`src/rtl/dca_matrix_lsu_arbiter_if.sv`:
```
// Requester-side and memory-side handshake bundle for the LSU arbiter.
// slave = arbiter view, master = requesters/memory environment view.
`ifndef BW_DCA_MATRIX_LSU_INST
`define BW_DCA_MATRIX_LSU_INST 32
`endif

interface dca_matrix_lsu_arbiter_if #(
  parameter int BW_LSU_INST = `BW_DCA_MATRIX_LSU_INST
);
  logic                   r0_valid, r1_valid, r2_valid;
  logic [BW_LSU_INST-1:0] r0_inst,  r1_inst,  r2_inst;
  logic                   r0_ready, r1_ready, r2_ready;
  logic                   r0_done,  r1_done,  r2_done;
  logic                   m_valid;
  logic [BW_LSU_INST-1:0] m_inst;
  logic [1:0]             m_src;
  logic                   m_ready;
  logic                   m_done;

  modport slave (
    input  r0_valid, r1_valid, r2_valid, r0_inst, r1_inst, r2_inst,
    output r0_ready, r1_ready, r2_ready, r0_done, r1_done, r2_done,
    output m_valid, m_inst, m_src,
    input  m_ready, m_done
  );

  modport master (
    output r0_valid, r1_valid, r2_valid, r0_inst, r1_inst, r2_inst,
    input  r0_ready, r1_ready, r2_ready, r0_done, r1_done, r2_done,
    input  m_valid, m_inst, m_src,
    output m_ready, m_done
  );
endinterface

```
`src/rtl/dca_matrix_lsu_arbiter.sv`:
```
// Three-way round-robin arbiter onto one registered LSU memory port, with an
// in-order source-tag FIFO that routes completion pulses back to requesters.
`ifndef BW_DCA_MATRIX_LSU_INST
`define BW_DCA_MATRIX_LSU_INST 32
`endif

module dca_matrix_lsu_arbiter #(
  parameter int BW_LSU_INST       = `BW_DCA_MATRIX_LSU_INST,
  parameter int OUTSTANDING_DEPTH = 4
) (
  input  logic                     clk,
  input  logic                     rstnn,
  input  logic                     clear,
  input  logic                     enable,
  dca_matrix_lsu_arbiter_if.slave  bus,
  output logic                     busy,
  output logic                     err_spurious_done
);
  localparam int PW = $clog2(OUTSTANDING_DEPTH);
  localparam int CW = PW + 1;

  logic                   m_valid_q, m_valid_d;
  logic [BW_LSU_INST-1:0] m_inst_q,  m_inst_d;
  logic [1:0]             m_src_q,   m_src_d;
  logic [1:0]             last_q,    last_d;
  logic [CW-1:0]          outst_q,   outst_d;
  logic [PW-1:0]          wr_q,      wr_d;
  logic [PW-1:0]          rd_q,      rd_d;
  logic                   err_q,     err_d;
  logic [1:0]             tag_q [OUTSTANDING_DEPTH];

  logic [2:0]             req_vld;
  logic [1:0]             idx;
  logic [1:0]             winner;
  logic                   win_vld;
  logic [BW_LSU_INST-1:0] win_inst;
  logic                   slot_free, grant, handshake, done_acc, spurious;
  logic [1:0]             head;
  logic [2:0]             ready_vec, done_vec;

  assign req_vld   = {bus.r2_valid, bus.r1_valid, bus.r0_valid};
  assign slot_free = enable & ~clear & (~m_valid_q | bus.m_ready) &
                     (outst_q < CW'(OUTSTANDING_DEPTH));
  assign handshake = enable & m_valid_q & bus.m_ready;
  assign done_acc  = enable & ~clear & bus.m_done & (outst_q != '0);
  assign spurious  = enable & bus.m_done & (outst_q == '0);
  assign head      = tag_q[rd_q];

  // Scan requesters starting just after the previous winner.
  always_comb begin
    idx     = '0;
    winner  = '0;
    win_vld = 1'b0;
    for (int unsigned i = 0; i < 3; i++) begin
      idx = 2'((32'(last_q) + 1 + i) % 3);
      if (!win_vld && req_vld[idx]) begin
        win_vld = 1'b1;
        winner  = idx;
      end
    end
  end

  always_comb begin
    case (winner)
      2'd0:    win_inst = bus.r0_inst;
      2'd1:    win_inst = bus.r1_inst;
      default: win_inst = bus.r2_inst;
    endcase
  end

  assign grant     = slot_free & win_vld;
  assign ready_vec = grant    ? (3'b001 << winner) : '0;
  assign done_vec  = done_acc ? (3'b001 << head)   : '0;

  assign {bus.r2_ready, bus.r1_ready, bus.r0_ready} = ready_vec;
  assign {bus.r2_done,  bus.r1_done,  bus.r0_done}  = done_vec;
  assign bus.m_valid        = m_valid_q;
  assign bus.m_inst         = m_inst_q;
  assign bus.m_src          = m_src_q;
  assign busy               = m_valid_q | (outst_q != '0);
  assign err_spurious_done  = err_q;

  always_comb begin
    m_valid_d = m_valid_q;
    m_inst_d  = m_inst_q;
    m_src_d   = m_src_q;
    last_d    = last_q;
    outst_d   = outst_q;
    wr_d      = wr_q;
    rd_d      = rd_q;
    err_d     = err_q;
    if (clear) begin
      m_valid_d = 1'b0;
      m_inst_d  = '0;
      m_src_d   = '0;
      last_d    = 2'd2;
      outst_d   = '0;
      wr_d      = '0;
      rd_d      = '0;
      err_d     = 1'b0;
    end else begin
      if (grant) begin
        m_valid_d = 1'b1;
        m_inst_d  = win_inst;
        m_src_d   = winner;
        last_d    = winner;
        wr_d      = wr_q + PW'(1);
      end else if (handshake) begin
        m_valid_d = 1'b0;
      end
      if (done_acc) rd_d = rd_q + PW'(1);
      case ({grant, done_acc})
        2'b10:   outst_d = outst_q + CW'(1);
        2'b01:   outst_d = outst_q - CW'(1);
        default: outst_d = outst_q;
      endcase
      if (spurious) err_d = 1'b1;
    end
  end

  always_ff @(posedge clk or negedge rstnn) begin
    if (!rstnn) begin
      m_valid_q <= 1'b0;
      m_inst_q  <= '0;
      m_src_q   <= '0;
      last_q    <= 2'd2;
      outst_q   <= '0;
      wr_q      <= '0;
      rd_q      <= '0;
      err_q     <= 1'b0;
      for (int unsigned i = 0; i < OUTSTANDING_DEPTH; i++) tag_q[i] <= '0;
    end else begin
      m_valid_q <= m_valid_d;
      m_inst_q  <= m_inst_d;
      m_src_q   <= m_src_d;
      last_q    <= last_d;
      outst_q   <= outst_d;
      wr_q      <= wr_d;
      rd_q      <= rd_d;
      err_q     <= err_d;
      if (grant) tag_q[wr_q] <= winner;
    end
  end
endmodule

```
`src/flat_wrapper.sv`:
```
// flat-port wrapper written by rule: the top's interface ports become plain ports
module dca_matrix_lsu_arbiter_flat 
#(
  parameter int BW_LSU_INST       = `BW_DCA_MATRIX_LSU_INST,
  parameter int OUTSTANDING_DEPTH = 4
)
  (clk, rstnn, clear, enable, busy, err_spurious_done, bus_r0_valid, bus_r1_valid, bus_r2_valid, bus_r0_inst, bus_r1_inst, bus_r2_inst, bus_r0_ready, bus_r1_ready, bus_r2_ready, bus_r0_done, bus_r1_done, bus_r2_done, bus_m_valid, bus_m_inst, bus_m_src, bus_m_ready, bus_m_done);
  dca_matrix_lsu_arbiter_if #(.BW_LSU_INST(BW_LSU_INST)) bus_i ();
  input  logic clk;
  input  logic rstnn;
  input  logic clear;
  input  logic enable;
  output logic busy;
  output logic err_spurious_done;
  input wire logic [$bits(bus_i.r0_valid)-1:0] bus_r0_valid;
  input wire logic [$bits(bus_i.r1_valid)-1:0] bus_r1_valid;
  input wire logic [$bits(bus_i.r2_valid)-1:0] bus_r2_valid;
  input wire logic [$bits(bus_i.r0_inst)-1:0] bus_r0_inst;
  input wire logic [$bits(bus_i.r1_inst)-1:0] bus_r1_inst;
  input wire logic [$bits(bus_i.r2_inst)-1:0] bus_r2_inst;
  output wire logic [$bits(bus_i.r0_ready)-1:0] bus_r0_ready;
  output wire logic [$bits(bus_i.r1_ready)-1:0] bus_r1_ready;
  output wire logic [$bits(bus_i.r2_ready)-1:0] bus_r2_ready;
  output wire logic [$bits(bus_i.r0_done)-1:0] bus_r0_done;
  output wire logic [$bits(bus_i.r1_done)-1:0] bus_r1_done;
  output wire logic [$bits(bus_i.r2_done)-1:0] bus_r2_done;
  output wire logic [$bits(bus_i.m_valid)-1:0] bus_m_valid;
  output wire logic [$bits(bus_i.m_inst)-1:0] bus_m_inst;
  output wire logic [$bits(bus_i.m_src)-1:0] bus_m_src;
  input wire logic [$bits(bus_i.m_ready)-1:0] bus_m_ready;
  input wire logic [$bits(bus_i.m_done)-1:0] bus_m_done;
  assign bus_i.r0_valid = bus_r0_valid;
  assign bus_i.r1_valid = bus_r1_valid;
  assign bus_i.r2_valid = bus_r2_valid;
  assign bus_i.r0_inst = bus_r0_inst;
  assign bus_i.r1_inst = bus_r1_inst;
  assign bus_i.r2_inst = bus_r2_inst;
  assign bus_r0_ready = bus_i.r0_ready;
  assign bus_r1_ready = bus_i.r1_ready;
  assign bus_r2_ready = bus_i.r2_ready;
  assign bus_r0_done = bus_i.r0_done;
  assign bus_r1_done = bus_i.r1_done;
  assign bus_r2_done = bus_i.r2_done;
  assign bus_m_valid = bus_i.m_valid;
  assign bus_m_inst = bus_i.m_inst;
  assign bus_m_src = bus_i.m_src;
  assign bus_i.m_ready = bus_m_ready;
  assign bus_i.m_done = bus_m_done;
  dca_matrix_lsu_arbiter #(.BW_LSU_INST(BW_LSU_INST), .OUTSTANDING_DEPTH(OUTSTANDING_DEPTH)) u_core (.clk(clk), .rstnn(rstnn), .clear(clear), .enable(enable), .bus(bus_i), .busy(busy), .err_spurious_done(err_spurious_done));
endmodule
```
`config.mk`:
```
export PLATFORM = asap7
export DESIGN_NAME = dca_matrix_lsu_arbiter_flat
export DESIGN_NICKNAME = d
export VERILOG_FILES = /design/src/rtl/dca_matrix_lsu_arbiter_if.sv /design/src/rtl/dca_matrix_lsu_arbiter.sv /design/src/flat_wrapper.sv
export SDC_FILE = /design/constraint.sdc
export NUM_CORES = 1
export LEC_CHECK = 0
export ABC_AREA = 1
export BUFFER_PORTS_ARGS = -buffer_cell BUFx2_ASAP7_75t_R
export CORE_AREA = 2.5 2.5 12.9 13.1
export CORNER = TC
export CTS_BUF_LIST = BUFx4_ASAP7_75t_R BUFx8_ASAP7_75t_R
export DETAILED_ROUTE_END_ITERATION = 16
export DIE_AREA = 0 0 15.4 15.6
export PLACE_DENSITY = 0.95
export SLEW_MARGIN = 0
export SYNTH_ARGS = -nofsm -noshare
export SYNTH_HDL_FRONTEND = slang
export SYNTH_SLANG_ARGS = --single-unit
export TNS_END_PERCENT = 100
```
`constraint.sdc`:
```
# times in ps, capacitances in fF
create_clock -name clk -period 460 [get_ports clk]
set_input_delay 46 -clock clk [delete_from_list [all_inputs] [get_ports clk]]
set_output_delay 46 -clock clk [all_outputs]
set_load 0.5 [all_outputs]
```
`asap7_excerpts/config.mk`:
```
# From asap7/config.mk (excerpt)
# The design's config.mk overrides what is set with ?=.
export DONT_USE_CELLS          = *x1p*_ASAP7* *xp*_ASAP7*
export DONT_USE_CELLS          += SDF* ICG*
export PLACE_DENSITY ?= 0.60
export MIN_ROUTING_LAYER       ?= M2
export MIN_CLK_ROUTING_LAYER   ?= M4
export MAX_ROUTING_LAYER       ?= M7
```
`asap7_excerpts/tech.lef`:
```
# From asap7/lef/asap7_tech_1x_201209.lef (excerpt)
LAYER M1
  TYPE ROUTING ;
  DIRECTION VERTICAL ;
  PITCH 0.036 ;
  WIDTH 0.018 ;
END M1
LAYER M2
  TYPE ROUTING ;
  DIRECTION HORIZONTAL ;
  WIDTH 0.018 ;
  PITCH 0.045 0.036 ;
END M2
LAYER M3
  TYPE ROUTING ;
  DIRECTION VERTICAL ;
  PITCH 0.036 ;
  WIDTH 0.018 ;
END M3
LAYER M4
  TYPE ROUTING ;
  DIRECTION HORIZONTAL ;
  PITCH 0.048 ;
  WIDTH 0.024 ;
END M4
LAYER M5
  TYPE ROUTING ;
  DIRECTION VERTICAL ;
  PITCH 0.048 ;
  WIDTH 0.024 ;
END M5
LAYER M6
  TYPE ROUTING ;
  DIRECTION HORIZONTAL ;
  PITCH 0.064 ;
  WIDTH 0.032 ;
END M6
LAYER M7
  TYPE ROUTING ;
  DIRECTION VERTICAL ;
  PITCH 0.064 ;
  WIDTH 0.032 ;
  TYPE ROUTING ;
  DIRECTION VERTICAL ;
END M7
# From asap7/lef/asap7sc7p5t_28_R_1x_220121a.lef (excerpt)
SITE asap7sc7p5t
  CLASS CORE ;
  SIZE 0.054 BY 0.270 ;
END asap7sc7p5t
```
`asap7_excerpts/setRC.tcl`:
```
# From asap7/setRC.tcl (excerpt)
# kohm/um and fF/um, for estimates until the routed wires are extracted.
set_layer_rc -layer M2 -resistance 4.62311E-02 -capacitance 1.84542E-01
set_layer_rc -layer M3 -resistance 3.63251E-02 -capacitance 1.53955E-01
set_layer_rc -layer M4 -resistance 2.03083E-02 -capacitance 1.89434E-01
set_layer_rc -layer M5 -resistance 1.93005E-02 -capacitance 1.71593E-01
set_layer_rc -layer M6 -resistance 1.18619E-02 -capacitance 1.76146E-01
set_layer_rc -layer M7 -resistance 1.25311E-02 -capacitance 1.47030E-01
set_wire_rc -signal -resistance 3.23151E-02 -capacitance 1.73323E-01
set_wire_rc -clock -resistance 5.13971E-02 -capacitance 1.44549E-01
```
`asap7_excerpts/cells.lib`:
```
/* Excerpt of the cell library that the flow read, with its values unchanged. Cells: for some kinds
   of gate, the type with the most total area after synthesis of run 1. It also covers part of the
   worst setup path after layout of run 1. Delay tables are given for some arcs of that path, cut to
   the rows and columns near its slews and loads. The other tables are samples, cut to their first
   index points. Units and nominal conditions, the same in each file, are given once. Everything
   else is left out. */
/* asap7/lib/NLDM/asap7sc7p5t_INVBUF_RVT_TT_nldm_220122.lib.gz */
library (asap7sc7p5t_INVBUF_RVT_TT_nldm_211120) {
  delay_model : table_lookup;
  capacitive_load_unit (1,ff);
  leakage_power_unit : "1pW";
  time_unit : "1ps";
  voltage_unit : "1V";
  nom_temperature : 25;
  nom_voltage : 0.7;
  operating_conditions (PVT_0P7V_25C) {
    process : 1;
    temperature : 25;
    voltage : 0.7;
  }
  lu_table_template (delay_template_7x7_x1) {
    variable_1 : input_net_transition;
    variable_2 : total_output_net_capacitance;
  }
  cell (BUFx2_ASAP7_75t_R) {
    area : 0.0729;
    pin (Y) {
      direction : output;
      function : "A";
      max_capacitance : 92.16;
      timing () {
        related_pin : "A";
        timing_sense : positive_unate;
        timing_type : combinational;
        cell_rise (delay_template_7x7_x1) {
          index_1 ("10, 20");
          index_2 ("1.44, 2.88");
          values ( \
            "18.9382, 22.2233", \
            "22.2077, 25.515" \
          );
        }
      }
    }
    pin (A) {
      direction : input;
      capacitance : 0.534279;
    }
  }
}
/* asap7/lib/NLDM/asap7sc7p5t_OA_RVT_TT_nldm_211120.lib.gz */
library (asap7sc7p5t_OA_RVT_TT_nldm_211120) {
  cell (OAI21x1_ASAP7_75t_R) {
    area : 0.11664;
    leakage_power () {
      value : 140.085;
    }
    pin (Y) {
      direction : output;
      function : "(!A1 * !A2) + (!B)";
      max_capacitance : 46.08;
    }
    pin (A1) {
      direction : input;
      capacitance : 1.1124;
    }
    pin (A2) {
      direction : input;
      capacitance : 0.952497;
    }
    pin (B) {
      direction : input;
      capacitance : 1.25069;
    }
  }
}
/* asap7/lib/NLDM/asap7sc7p5t_SEQ_RVT_TT_nldm_220123.lib */
library (asap7sc7p5t_SEQ_RVT_TT_nldm_220123) {
  lu_table_template (delay_template_7x7) {
    variable_1 : input_net_transition;
    variable_2 : total_output_net_capacitance;
  }
  power_lut_template (passive_power_template_7x1) {
    variable_1 : input_transition_time;
  }
  cell (DFFASRHQNx1_ASAP7_75t_R) {
    area : 0.37908;
    leakage_power () {
      value : 288.555;
    }
    pin (QN) {
      direction : output;
      function : "IQN";
      max_capacitance : 46.08;
      timing () {
        related_pin : "CLK";
        timing_sense : non_unate;
        timing_type : rising_edge;
        cell_fall (delay_template_7x7) {
          index_1 ("20, 40");
          index_2 ("5.76, 11.52");
          values ( \
            "85.7377, 107.359", \
            "91.4094, 113.046" \
          );
        }
      }
    }
    pin (CLK) {
      direction : input;
      capacitance : 0.462899;
      internal_power () {
        when : "(!D * !RESETN * !SETN * !QN)";
        rise_power (passive_power_template_7x1) {
          index_1 ("5, 10");
          values ( \
            "0.267014, 0.264108" \
          );
        }
      }
    }
    pin (D) {
      direction : input;
      capacitance : 0.561679;
    }
    pin (RESETN) {
      direction : input;
      capacitance : 0.73979;
    }
    pin (SETN) {
      direction : input;
      capacitance : 1.07945;
    }
    ff (IQN,IQNN) {
      clear : "!SETN";
      clocked_on : "CLK";
      next_state : "!D";
      preset : "!RESETN";
    }
  }
}
/* asap7/lib/NLDM/asap7sc7p5t_SIMPLE_RVT_TT_nldm_211120.lib.gz */
library (asap7sc7p5t_SIMPLE_RVT_TT_nldm_211120) {
  lu_table_template (delay_template_7x7_x1) {
    variable_1 : input_net_transition;
    variable_2 : total_output_net_capacitance;
  }
  cell (AND3x1_ASAP7_75t_R) {
    area : 0.08748;
    pin (Y) {
      direction : output;
      function : "(A * B * C)";
      max_capacitance : 46.08;
      timing () {
        related_pin : "A";
        timing_sense : positive_unate;
        timing_type : combinational;
        cell_rise (delay_template_7x7_x1) {
          index_1 ("20, 40, 80");
          index_2 ("0.72, 1.44");
          values ( \
            "26.0651, 29.7847", \
            "30.938, 34.7693", \
            "37.527, 41.366" \
          );
        }
      }
    }
    pin (A) {
      direction : input;
      capacitance : 0.589755;
    }
    pin (B) {
      direction : input;
      capacitance : 0.553015;
    }
    pin (C) {
      direction : input;
      capacitance : 0.55229;
    }
  }
  cell (NAND2x1_ASAP7_75t_R) {
    area : 0.08748;
    leakage_power () {
      value : 91.2355;
    }
    pin (Y) {
      direction : output;
      function : "(!A) + (!B)";
      max_capacitance : 46.08;
    }
    pin (A) {
      direction : input;
      capacitance : 0.990183;
    }
    pin (B) {
      direction : input;
      capacitance : 0.990331;
    }
  }
  cell (NOR2x1_ASAP7_75t_R) {
    area : 0.08748;
    leakage_power () {
      value : 82.0628;
    }
    pin (Y) {
      direction : output;
      function : "(!A * !B)";
      max_capacitance : 46.08;
      timing () {
        related_pin : "B";
        timing_sense : negative_unate;
        timing_type : combinational;
        cell_rise (delay_template_7x7_x1) {
          index_1 ("10, 20, 40");
          index_2 ("0.72, 1.44, 2.88");
          values ( \
            "9.71345, 12.7294, 18.3724", \
            "12.2779, 15.8252, 21.623", \
            "15.6756, 20.4139, 27.8606" \
          );
        }
      }
    }
    pin (A) {
      direction : input;
      capacitance : 1.00136;
    }
    pin (B) {
      direction : input;
      capacitance : 1.01718;
    }
  }
}
```
* After elaboration in Yosys (flattened, before gate mapping)
Index checks and enable logic that the tools add are counted.
Word-level totals: logic and storage cells 100, bits in registers 53, bits of input ports 105, output and inout port bits 43
Operators by class: $lt $le $gt $ge 7, shift operators 2, eq/ne operators 3, multiplexer cells 37, divide/modulo/power cells 3, $add $sub $neg 7, bitwise logic cells 16, reductions and logical operators 13
Operator list (count):
- 32-bit by 2-bit remainder unit with 32-bit output (second input constant) | 3
- 32-bit 2-to-1 mux | 2
- 32-bit case mux with 2 select lines | 1
- 32-bit by 1-bit adder with 32-bit output (second input constant) | 1
- 32-bit by 2-bit adder with 32-bit output (second input constant) | 1
- 2-bit 2-to-1 mux | 13
- 1-bit 2-to-1 mux | 11
- 1-bit AND | 10
- 2-bit by 3-bit < comparator with 1-bit output (second input constant) | 3
- 3-bit 2-to-1 mux | 3
- 3-bit nonzero test | 3
- 8-bit bitwise mux | 1
- 1-bit binary-select mux with 2-bit select | 3
- 3-bit greater-or-equal comparator (second input constant) | 2
- 2-bit inverter with 3-bit output | 2
- 3-bit case mux with 2 select lines | 1
- 2-bit nonzero test | 3
- 1-bit by 2-bit << shifter with 3-bit output (first input constant) | 2
- 2-bit by 1-bit adder with 2-bit output (second input constant) | 2
- 2-bit binary-select mux with 2-bit select | 1
- 2-bit demux with 2-bit select | 1
- 2-bit by 1-bit == test with 1-bit output (second input constant) | 2
- 2-bit by 1-bit adder with 3-bit output (second input constant) | 1
- 3-bit by 1-bit adder with 3-bit output (second input constant) | 1
- 10 further kinds | 15

* Logic depth before layout (Yosys ltp)
Gate-level depths: netlist of run 1.
depth in word-level cells 15, mapped depth 13, gate-level depth less buffers 10

* Least setup slack after synthesis of run 1
OpenSTA, ideal clock, no wires.
path type flip-flop to output port, start point reg u_core.last_q[1], end point out bus_r0_ready, path buffers 3, cell stages (with the launch flop) 12, setup slack 137.8 ps, arrival 276.2 ps, data required time 414.0 ps, cell sequence DFFASRHQNx1 > BUFx6f > INVx4 > NAND2x2 > NOR2x1 > NOR2x1 > NAND2x2 > NOR3x1 > NOR2x1 > BUFx6f > BUFx6f > AND3x1
Between the ends: cells in the longest elaborated chain, start to end 13, elaborated cells between the ends (all ways) 25, those cells by class add/sub: 3; div: 3; shift: 1; mux: 13; bitwise: 1; reduce/logical: 4
Ends and longest elaborated chain:
- start: declaration | RTL line dca_matrix_lsu_arbiter.sv:25 | logic [1:0] last_q, last_d;
- start signal: assignment | RTL line dca_matrix_lsu_arbiter.sv:136 | last_q <= last_d;
- 2-bit by 1-bit adder with 3-bit output * | RTL line dca_matrix_lsu_arbiter.sv:55 | idx = 2'((32'(last_q) + 1 + i) % 3);
- parallel branches: the longest is 11 deep, another holds 32-bit by 1-bit adder with 32-bit output
- 3-bit 2-to-1 mux * | RTL line dca_matrix_lsu_arbiter.sv:72 | assign ready_vec = grant ? (3'b001 << winner) : '0;
- end: declaration | RTL line flat_wrapper.sv:21 | output wire logic [$bits(bus_i.r0_ready)-1:0] bus_r0_ready;
Mark *: on every way between the ends. The select of a mux whose other input is x is not followed.

* Worst setup path in the final report of run 1
Same ends and word-level chain as after synthesis.

* Cells and area after synthesis of run 1, for the excerpt's cell types
Instances and area:
- DFFASRHQNx1 | count 52, area 19.712 um2
- NAND2x1 | count 103, area 9.010 um2
- NOR2x1 | count 81, area 7.086 um2
- OAI21x1 | count 34, area 3.966 um2
- AND3x1 | count 11, area 0.962 um2
- BUFx2 | count 4, area 0.292 um2
- types not in the excerpt (21) | count 206, area 19.071 um2
- total | count 491, area 60.099 um2

* Cell delays on the worst setup path of the routed design of run 1
Extracted parasitics: loads include the wires, and delays are computed at the effective capacitance, not at the whole load.
Start of the path: path type flip-flop to output port, clock arrival at the launching flip-flop 57.9 ps
Arc by arc:
- DFFASRHQNx1 | timing arc CLK -> QN, transitions rise -> fall, wire delay to the input 0.0 ps, slew at the input 28.1 ps, fanout 5, load 6.59 fF, cell delay 90.8 ps
- INVx4 | timing arc A -> Y, transitions fall -> rise, wire delay to the input 0.5 ps, slew at the input 63.9 ps, fanout 6, load 7.21 fF, cell delay 26.7 ps
- NAND2x2 | timing arc B -> Y, transitions rise -> fall, wire delay to the input 0.3 ps, slew at the input 32.3 ps, fanout 4, load 6.18 fF, cell delay 21.7 ps
- NOR2x1 | timing arc B -> Y, transitions fall -> rise, wire delay to the input 0.4 ps, slew at the input 34.2 ps, fanout 1, load 1.29 fF, cell delay 18.1 ps
- NOR2x1 | timing arc B -> Y, transitions rise -> fall, wire delay to the input 0.2 ps, slew at the input 22.0 ps, fanout 1, load 2.58 fF, cell delay 19.2 ps
- NAND2x2 | timing arc B -> Y, transitions fall -> rise, wire delay to the input 0.4 ps, slew at the input 27.3 ps, fanout 2, load 4.33 fF, cell delay 21.9 ps
- NOR3x2 | timing arc A -> Y, transitions rise -> fall, wire delay to the input 0.7 ps, slew at the input 30.0 ps, fanout 3, load 6.07 fF, cell delay 25.0 ps
- NOR2x2 | timing arc B -> Y, transitions fall -> rise, wire delay to the input 0.6 ps, slew at the input 35.7 ps, fanout 13, load 14.22 fF, cell delay 42.7 ps
- AND3x1 | timing arc A -> Y, transitions rise -> rise, wire delay to the input 1.9 ps, slew at the input 71.8 ps, fanout 1, load 1.01 fF, cell delay 37.7 ps
- BUFx2 | timing arc A -> Y, transitions rise -> rise, wire delay to the input 0.1 ps, slew at the input 16.4 ps, fanout 1, load 0.91 fF, cell delay 19.8 ps
At the end point: arrival 386.9 ps, data required time 414.0 ps, setup slack 27.1 ps

==> results of run 1 <==
-- power groups by stage --
stage / Sequential (W) / Combinational (W) / Clock (W)
detailed placement: 0.000139 / 0.000167 / 0
global route: 0.000137 / 0.000177 / 0.0000686
CTS: 0.000136 / 0.000168 / 0.0000648
global placement: 0.000138 / 0.000164 / 0
floorplan: 0.000136 / 0.000122 / 0
finish: 0.000135 / 0.000167 / 0.0000654
-- flip-flops by register name (all words and copies together), names as in the netlist --
register                  flops
u_core.outst_q                3
u_core.bus.m_src              1
u_core.bus.m_inst            32
u_core.rd_q                   2
u_core.wr_q                   2
u_core.err_spurious_done      1
u_core.last_q                 2
u_core.tag_q                  8
u_core.bus.m_valid            1
-- critical path, delay by kind of cell, from the launching register on --
kind,cells,cell delay (ps)
buf+inv,2,47
flops,1,91
simple gates,7,186
-- placed cells by master (no fill, tap or decap), types with 4 or more instances in the layout --
cell type / Yosys / final
NAND2x2: 12 / 12
DFFASRHQNx1: 52 / 52
BUFx6f: 7 / 6
OAI21x1: 34 / 34
NAND2x1: 103 / 103
BUFx2: 4 / 147
AO21x1: 20 / 20
NAND3x1: 35 / 35
AND3x1: 11 / 11
TIEHIx1: 1 / 52
NOR2x1: 81 / 80
OA21x2: 5 / 5
INVx1: 86 / 86
BUFx4: 0 / 5
OR3x1: 4 / 4
BUFx3: 10 / 5
-- cells by family (layout without fill, tap and decap cells) --
group,after synthesis,after routing
and+or+nand+nor,258,258
buffers and inverters,114,256
DFF,52,52
other,1,52
AOI/OAI and AO/OA,66,66
-- stage by stage --
stage                     std cells  power, W  hold slack (ps)  instance area, sq um
after floorplan                 542  0.000258             19.3                  62.3
after global placement          753  0.000302             67.5                  74.2
after detailed placement        753  0.000306             68.9                  74.2
after CTS                       760  0.000368             1.77                  74.9
after global routing            760  0.000382             2.22                  75.0
final                           760  0.000368           -0.310                  75.0
-- worst paths after layout --
path,start,endpoint,slack (ps)
min in group clk,bus_r0_inst[7],u_core.bus.m_inst[7],4
min,rstnn,u_core.bus.m_inst[18],-0.3
max,u_core.last_q[1],bus_r0_ready,27
min reg2reg,u_core.err_spurious_done,u_core.err_spurious_done,69
max reg2reg,u_core.last_q[1],u_core.bus.m_inst[5],77
max in group asynchronous,rstnn,u_core.last_q[0],363
-- repair_timing --
| action | CTS | global route |
|---|---|---|
| setup buffers | 0 | 0 |
| resized for setup | 0 | 1 |
| hold buffers | 0 | 0 |
| setup endpoints to repair | 0 | 1 |
-- metal layers --
layer / vias to the layer above / track usage, % / wire [microns]
M7: - / 0 / 0
M6: 0 / 0 / 0
M5: 0 / 3.47 / 117
M4: 83 / 7.13 / 306
M3: 359 / 15.4 / 722
M2: 2403 / 12.4 / 412
M1: 1824 / - / -
-- cell type report --
class                           instances  area share, %
Sequential cell                        52           26.3
Clock inverter                          2          0.195
Clock buffer                            5          0.681
Timing Repair Buffer                  159           16.3
Tap cell                               76           2.96
Inverter                               90           5.41
Multi-Input combinational cell        324           45.1
Tie cell                               52           3.03
==> results.tsv, run 1 <==
stage	metric	value	unit
die	chip height	15.6	microns
timing	worst setup margin	27.1	ps
grt	Tot GR Track Use	7.77	%
finish	share of cells above drive strength 1	28.9	%
clock_tree	CTS tree	built	
clock_tree	Clock Path Buffers	2	
logic_synthesis	Avg Cell Area, Syn	0.122	sq um
logic_synthesis	Synth Cell Area	60.1	sq um
logic_synthesis	Ys Warns	1	
power	Sw Share	41.7	%
power	switching pwr	0.000154	W
logic_synthesis	most frequent cells after synthesis	NAND2x1, INVx1, NOR2x1, DFFASRHQNx1, NAND3x1	
detailed_routing	Detailed Route Iter0 Violations	107	
logic_synthesis	Async SR Flop Fraction	100	%
detailed_routing	wirelength, routed	1560	microns
timing	Final Setup Violations	0	
timing	Slew headroom	63.5	%
clock_tree	Clk Latency, worst-skew pair	58	ps
power	Seq pwr share	36.8	%
timing	Slew Viols, Final	0	
finish	# diodes	0	
detailed_routing	residual DRC count	0	
power	Logic pwr share	45.4	%
logic_synthesis	simple logic cell fraction of the synthesized area	44.3	%
clock_tree	Sink Count	52	
finish	fillers	522	
die	starting density of the core	56.8	%
logic_synthesis	synth top area cells	DFFASRHQNx1, NAND2x1, NOR2x1	
detailed_routing	vias post-DR	4669	
timing	final hold slack	-0.310	ps
grt	vias in the first global route	4833	
power	Int Power	0.000214	W
logic_synthesis	share of the synthesized area in the top cell type	32.8	%
power	Clock power frac	17.8	%
detailed_routing	mean routed wirelength per cell	2.05	microns
logic_synthesis	top_reg_cell synth	DFFASRHQNx1	
logic_synthesis	#FFs+latches synth	52	
power	Peak supply drop	2.06	mV
setup_path	FF-to-FF path depth	10	
finish	Multi-input gate area	33.8	sq um
setup_path	data required time at the worst endpoint	414	ps
logic_synthesis	compound-cell area share of the yosys netlist	11.9	%
die	Rows	38	
timing	FMAX	2.31	GHz
logic_synthesis	synthesized-area fraction occupied by adder cells	0	%
finish	Final nets	789	
logic_synthesis	most frequent cell after synthesis	NAND2x1	
clock_tree	Worst-path clk slew	29	ps
placement	port bufs	147	
die	Core ar.	106	sq um
finish	register area	19.7	sq um
detailed_routing	Vias per Instance	6.14	
power	leakage power	55.3	nW
placement	placer congestion estimate	0.595	
timing	Worst Tran Pin Value	117	ps
setup_path	slowest cell delay on critical path	91	ps
placement	Final HPWL DP	1330	microns
grt	largest net degree at the start of global routing	35	
power	power density cells	4910	nW/um^2
logic_synthesis	cell count after synthesis	491	
setup_path	Slowest-stage cell, CP	DFFASRHQNx1	
die	io pins	148	
setup_path	Worst Setup End Kind	output port	
logic_synthesis	post-synthesis xor/xnor area fraction	0	%
logic_synthesis	Netlist cell types	27	
clock_tree	H-tree Lvls	2	
die	die width	15.4	microns
timing	RSZ-0062 raised after global routing	no	
detailed_routing	router iterations before antenna repair	4	
clock_tree	Num CTS Buffers	5	
finish	final core utilization	70.8	%
grt	first-pass GRT wire length	2430	microns
finish	area grow syn2layout	24.7	%
timing	Final period util	94.1	%
timing	Period minus WS final	433	ps
outcome	failing checks	negative hold slack	
run	Max-cap violations	0	
worst_hold_path	hold crit path type	in -> async	
clock_tree	Clk Tree Root Cell	BUFx4	
logic_synthesis	Seq/Total Area, Yosys	32.8	%
logic_synthesis	largest family of logic cells by synthesized area	simple AND/OR/NAND/NOR gates	
setup_path	Worst EP arrival	387	ps
timing	setup_tns	0	ps
setup_path	crit path cell chain	INVx4 -> NAND2x2 -> NOR2x1 -> NOR2x1 -> NAND2x2 -> NOR3x2 -> NOR2x2 -> AND3x1 -> BUFx2	
timing	clk_skew	3.04	ps
logic_synthesis	Synth area leader	DFFASRHQNx1	
outcome	outcome	finished with violations	
placement	pre-CTS setup slack	66.2	ps
setup_path	critical path class	reg -> out	
die	Die Area	240	sq um
setup_path	CP Max Fanout	13	
setup_path	crit start category	flop	
detailed_routing	Routed Antenna Nets	0	
timing	Hold Violations, Final	3	
grt	total global routing overflow	0	
Power figures use the tool's default switching activity.
==> run 2: changes to the inputs <==
- CORE_AREA: 2.5 2.5 12.9 13.1 -> 2.5 2.5 13.7 13.9
- DIE_AREA: 0 0 15.4 15.6 -> 0 0 16.2 16.4
- PLACE_DENSITY: 0.95 -> 0.89
- clock period: 460 -> 350 ps (I/O delays scaled with it)
==> results.tsv, run 2 (synthesized netlist as in run 1, its figures left out) <==
stage	metric	value	unit
die	die width	16.2	microns
run	Max-cap violations	0	
finish	max reg flops	32	
setup_path	CP Max Fanout	4	
detailed_routing	M4 Routed Length	253	microns
detailed_routing	M3 wire len	773	microns
power	power density cells	6410	nW/um^2
detailed_routing	residual DRC count	0	
finish	share of cells above drive strength 1	35.2	%
timing	clk_skew	4.85	ps
outcome	outcome	finished with violations	
detailed_routing	wirelength, routed	1660	microns
placement	Cell Area, Placed	74.8	sq um
setup_path	crit start category	flop	
setup_path	Worst Setup End Kind	output port	
clock_tree	Worst-path clk slew	33	ps
grt	total global routing overflow	0	
detailed_routing	router iterations before antenna repair	4	
timing	setup_tns	-7.60	ps
placement	Final HPWL DP	1320	microns
timing	Period minus WS final	355	ps
placement	port bufs	147	
placement	placer congestion estimate	0.539	
finish	Final nets	843	
timing	worst setup margin	-5.48	ps
setup_path	Worst EP arrival	320	ps
detailed_routing	Detailed Route Iter0 Violations	92	
timing	Slew headroom	51.6	%
die	Die Area	266	sq um
die	Core ar.	123	sq um
detailed_routing	M2 Wirelength	467	microns
outcome	failing checks	negative setup slack	
finish	# diodes	0	
power	leakage power	62.1	nW
clock_tree	CTS tree	built	
finish	most frequent cells in the layout	BUFx2, NAND2x1, INVx1	
placement	pre-CTS setup slack	13.4	ps
power	Peak supply drop	3.10	mV
grt	vias in the first global route	4976	
timing	Slew Viols, Final	0	
detailed_routing	Routed Antenna Nets	0	
timing	final hold slack	4.46	ps
clock_tree	Sink Count	52	
timing	FMAX	2.81	GHz
grt	Tot GR Track Use	7.48	%
setup_path	critical path class	reg -> out	
die	starting density of the core	48.8	%
timing	Hold Violations, Final	0	
setup_path	data required time at the worst endpoint	315	ps
timing	Final Setup Violations	2	
timing	Worst Tran Pin Value	155	ps
detailed_routing	Vias per Instance	6.04	
finish	fin area	80.4	sq um
setup_path	R2R Setup Slk	13	ps
clock_tree	H-tree Lvls	2	
grt	largest net degree at the start of global routing	34	
die	io pins	148	
timing	RSZ-0062 raised after global routing	yes	
clock_tree	Clk Tree Root Cell	BUFx4	
finish	fillers	609	
clock_tree	Num CTS Buffers	5	
clock_tree	Clock Path Buffers	2	
grt	first-pass GRT wire length	2550	microns
worst_hold_path	hold crit path type	in -> reg	
detailed_routing	mean routed wirelength per cell	2.02	microns
finish	commonest non-fill, non-tap cell in the layout	BUFx2	
clock_tree	Clk Latency, worst-skew pair	61	ps
detailed_routing	vias post-DR	4962	
die	chip height	16.4	microns
die	Rows	41	
finish	area grow syn2layout	33.7	%
timing	Final period util	102	%
run 2: cell count changes in the layout (fill, tap and decap cells not counted), moves of 2 or more:
cell / change
NAND2x1: -2
BUFx3: +17
BUFx2: +33
BUFx6f: +3
NAND2x2: +2
INVx5: +2
run 2: path summary, 6_finish.rpt:
check / from / to / cells past startpoint
hold / removal: enable / u_core.bus.m_valid / 3
setup / recovery: u_core.last_q[1] / bus_r1_ready / 9
hold reg to reg: u_core.err_spurious_done / u_core.err_spurious_done / 2
setup reg to reg: u_core.last_q[0] / u_core.bus.m_inst[0] / 12
max in group asynchronous: rstnn / u_core.bus.m_inst[18] / 3
min in group asynchronous: rstnn / u_core.rd_q[1] / 2
run 2: power by group:
| part | switching (W) | internal [W] |
|---|---|---|
| registers | 0.0000132 | 0.000163 |
| logic | 0.000136 | 0.000105 |
| clock network | 0.0000651 | 0.0000321 |
run 2: repair_timing:
| action | in CTS | in global routing |
|---|---|---|
| hold buffers | 35 | 1 |
| setup endpoints to repair | 3 | 26 |
| gates resized for setup | 12 | 14 |
| pin swaps | 10 | 8 |
| setup buffers | 8 | 3 |
| hold endpoints to repair | 51 | 1 |
run 2: final cells by class:
class                           count  area [sq um]  share of cell area, %
Tap cell                           82          2.39                   2.97
Clock inverter                      3         0.525                  0.653
Tie cell                           52          2.27                   2.83
Clock buffer                        5         0.510                  0.635
Sequential cell                    52          19.7                   24.5
Timing Repair Buffer              213          16.7                   20.8
Multi-Input combinational cell    324          34.1                   42.5
Inverter                           90          4.08                   5.08
run 2: critical path: stages, from the launching register on:
cell and delay [ps]:
DFFASRHQNx1 77, BUFx3 34, NAND2x2 18, NAND3x2 17, NAND2x2 23, NOR3x2 22
OAI21x1 21, BUFx6f 22, INVx3 6, BUFx3 16
run 2: metrics by stage:
stage	instances	total power (W)	utilization (%)
final	821	0.000515	65.3
after CTS	817	0.000513	64.6
after detailed placement	766	0.000404	60.7
after floorplan	542	0.000339	-
after global placement	766	0.000399	60.7
after global routing	821	0.000535	65.3
run 2: per-layer routing:
layer / vias up / global-route usage (%) / share of wire [%]
M5: 0 / 4.40 / 10
M1: 1932 / - / -
M3: 352 / 14.9 / 47
M7: - / 0 / 0
M2: 2568 / 12.8 / 28
M4: 110 / 4.78 / 15
M6: 0 / 0 / 0
==> run 3: changes to the inputs <==
- BUFFER_PORTS_ARGS: -buffer_cell BUFx2_ASAP7_75t_R -> -buffer_cell BUFx3_ASAP7_75t_R
- SETUP_SLACK_MARGIN: unset -> 15.0
==> results.tsv, run 3 (synthesized netlist as in run 1, its figures left out) <==
stage	metric	value	unit
finish	fin cells	816	
timing	clk_skew	3.68	ps
detailed_routing	wirelength, routed	1650	microns
timing	Final Setup Violations	9	
setup_path	crit path cell chain	INVx4 -> NAND2x2 -> NOR2x1 -> NOR2x1 -> NAND2x2 -> NOR3x2 -> BUFx6f -> NOR2x2 -> AND3x1 -> BUFx3	
timing	Slew headroom	44.4	%
finish	# diodes	0	
setup_path	data required time at the worst endpoint	315	ps
die	io pins	148	
detailed_routing	residual DRC count	0	
timing	RSZ-0062 raised after global routing	yes	
detailed_routing	Routed Antenna Nets	0	
timing	Slew Viols, Final	0	
grt	total global routing overflow	0	
setup_path	Worst Setup End Kind	output port	
outcome	outcome	finished with violations	
worst_hold_path	hold crit path type	in -> async	
setup_path	FF-to-FF path depth	13	
clock_tree	CTS tree	built	
power	Peak supply drop	3.31	mV
grt	grt M4 use	4.97	%
timing	FMAX	2.76	GHz
detailed_routing	M4 Routed Length	243	microns
die	die width	16.2	microns
timing	worst setup margin	-13.0	ps
die	chip height	16.4	microns
setup_path	critical path class	reg -> out	
clock_tree	Sink Count	52	
detailed_routing	vias post-DR	4859	
power	leakage power	67.6	nW
setup_path	CP Max Fanout	6	
detailed_routing	router iterations before antenna repair	4	
detailed_routing	M3 wire len	788	microns
grt	busiest layer in global routing	M3	
setup_path	Crit path max-delay family	simple AND/OR/NAND/NOR gates	
timing	Final period util	104	%
timing	Worst Tran Pin Value	178	ps
outcome	failing checks	negative hold slack, negative setup slack	
grt	Tot GR Track Use	7.41	%
run	Max-cap violations	0	
setup_path	Worst EP arrival	328	ps
clock_tree	H-tree Lvls	2	
clock_tree	Clk Tree Root Cell	BUFx4	
detailed_routing	M2 Wirelength	466	microns
placement	Cells after DPL	764	
timing	Period minus WS final	363	ps
die	Core ar.	123	sq um
clock_tree	Num CTS Buffers	5	
placement	placer congestion estimate	0.536	
grt	largest net degree at the start of global routing	53	
grt	vias in the first global route	4960	
clock_tree	Clk Latency, worst-skew pair	58	ps
finish	max reg flops	32	
grt	M2 Track Usage GR	12.6	%
finish	most frequent cells in the layout	BUFx3, NAND2x1, INVx1	
grt	first-pass GRT wire length	2520	microns
placement	pre-CTS setup slack	16.0	ps
finish	commonest non-fill, non-tap cell in the layout	BUFx3	
setup_path	crit start category	flop	
placement	port bufs	147	
power	power density cells	6360	nW/um^2
detailed_routing	Detailed Route Iter0 Violations	88	
die	Rows	41	
finish	Final nets	839	
detailed_routing	mean routed wirelength per cell	2.02	microns
setup_path	Buf/Inv on CP	3	
setup_path	Slowest-stage cell, CP	DFFASRHQNx1	
finish	share of cells above drive strength 1	35.0	%
die	Die Area	266	sq um
finish	area grow syn2layout	36.8	%
detailed_routing	Vias per Instance	5.95	
timing	final hold slack	-4.21	ps
clock_tree	Worst-path clk slew	28	ps
placement	Final HPWL DP	1320	microns
setup_path	critical path depth	10	
die	starting density of the core	48.8	%
timing	Hold Violations, Final	4	
setup_path	slowest cell delay on critical path	76	ps
grt	M3 Track Usage GR	15.2	%
clock_tree	Clock Path Buffers	2	
run 3: layout make-up:
| cell class | instances | area, sq um |
|---|---|---|
| fillers | 602 | 40.9 |
| multi-input cells | 324 | 34.3 |
| flip-flops and latches | 52 | 19.7 |
| repair buffers | 209 | 18.8 |
| inverters | 90 | 4.11 |
| well taps | 82 | 2.39 |
| tie cells | 52 | 2.27 |
| clock buffers | 6 | 0.612 |
| clock inverters | 1 | 0.0583 |
run 3: final timing paths:
path                                              end  slack, ps              start
worst max-delay path                     bus_r0_ready        -13   u_core.last_q[1]
worst min-delay path            u_core.bus.m_inst[20]         -4              rstnn
worst max register to register   u_core.bus.m_inst[4]         -5   u_core.last_q[1]
worst min register to register      u_core.outst_q[2]         68  u_core.outst_q[2]
max in group asynchronous            u_core.last_q[1]        277              rstnn
min in group clk                   u_core.bus.m_valid          3        bus_m_ready
run 3: through the flow:
stage	cell area [sq um]	power [W]	util (%)	setup TNS (ps)	hold slack, ps
final	82.2	0.000523	66.8	-40.3	-4.21
after global routing	82.2	0.000543	66.8	-252	0.790
after CTS	81.1	0.000516	65.8	-17.3	1.97
after detailed placement	76.9	0.000418	62.4	0	58.1
after global placement	76.9	0.000414	62.4	0	57.3
after floorplan	62.3	0.000339	-	0	8.33
run 3: worst register-to-register path: stages (launching register included):
cell and delay [ps]:
DFFASRHQNx1 73, INVx4 19, NAND2x2 24, NOR2x1 19
NOR2x1 19, NAND2x2 17, BUFx6f 21, NOR3x2 17
NOR2x2 14, BUFx4f 27, BUFx12f 26, OAI21x1 31
NOR2x1 18, NAND2x2 15
run 3: layer usage:
| metal | up-vias | share of wire [%] |
|---|---|---|
| M1 | 1923 | - |
| M3 | 327 | 48 |
| M5 | 2 | 8.9 |
| M7 | - | 0 |
| M2 | 2505 | 28 |
| M6 | 0 | 0 |
| M4 | 102 | 15 |
run 3: power breakdown:
part	leakage [nW]	switching [W]	internal, W
registers	8.13	0.0000133	0.000163
logic	58.7	0.000139	0.000121
clock network	0.767	0.0000540	0.0000319
total	67.6	0.000206	0.000316
run 3: timing repair:
item	4_1_cts	5_1_grt
setup endpoints to repair	16	44
resized for setup	8	17
hold endpoints to repair	34	0
pin swaps	7	11
hold buffers	34	0
setup buffers	7	4
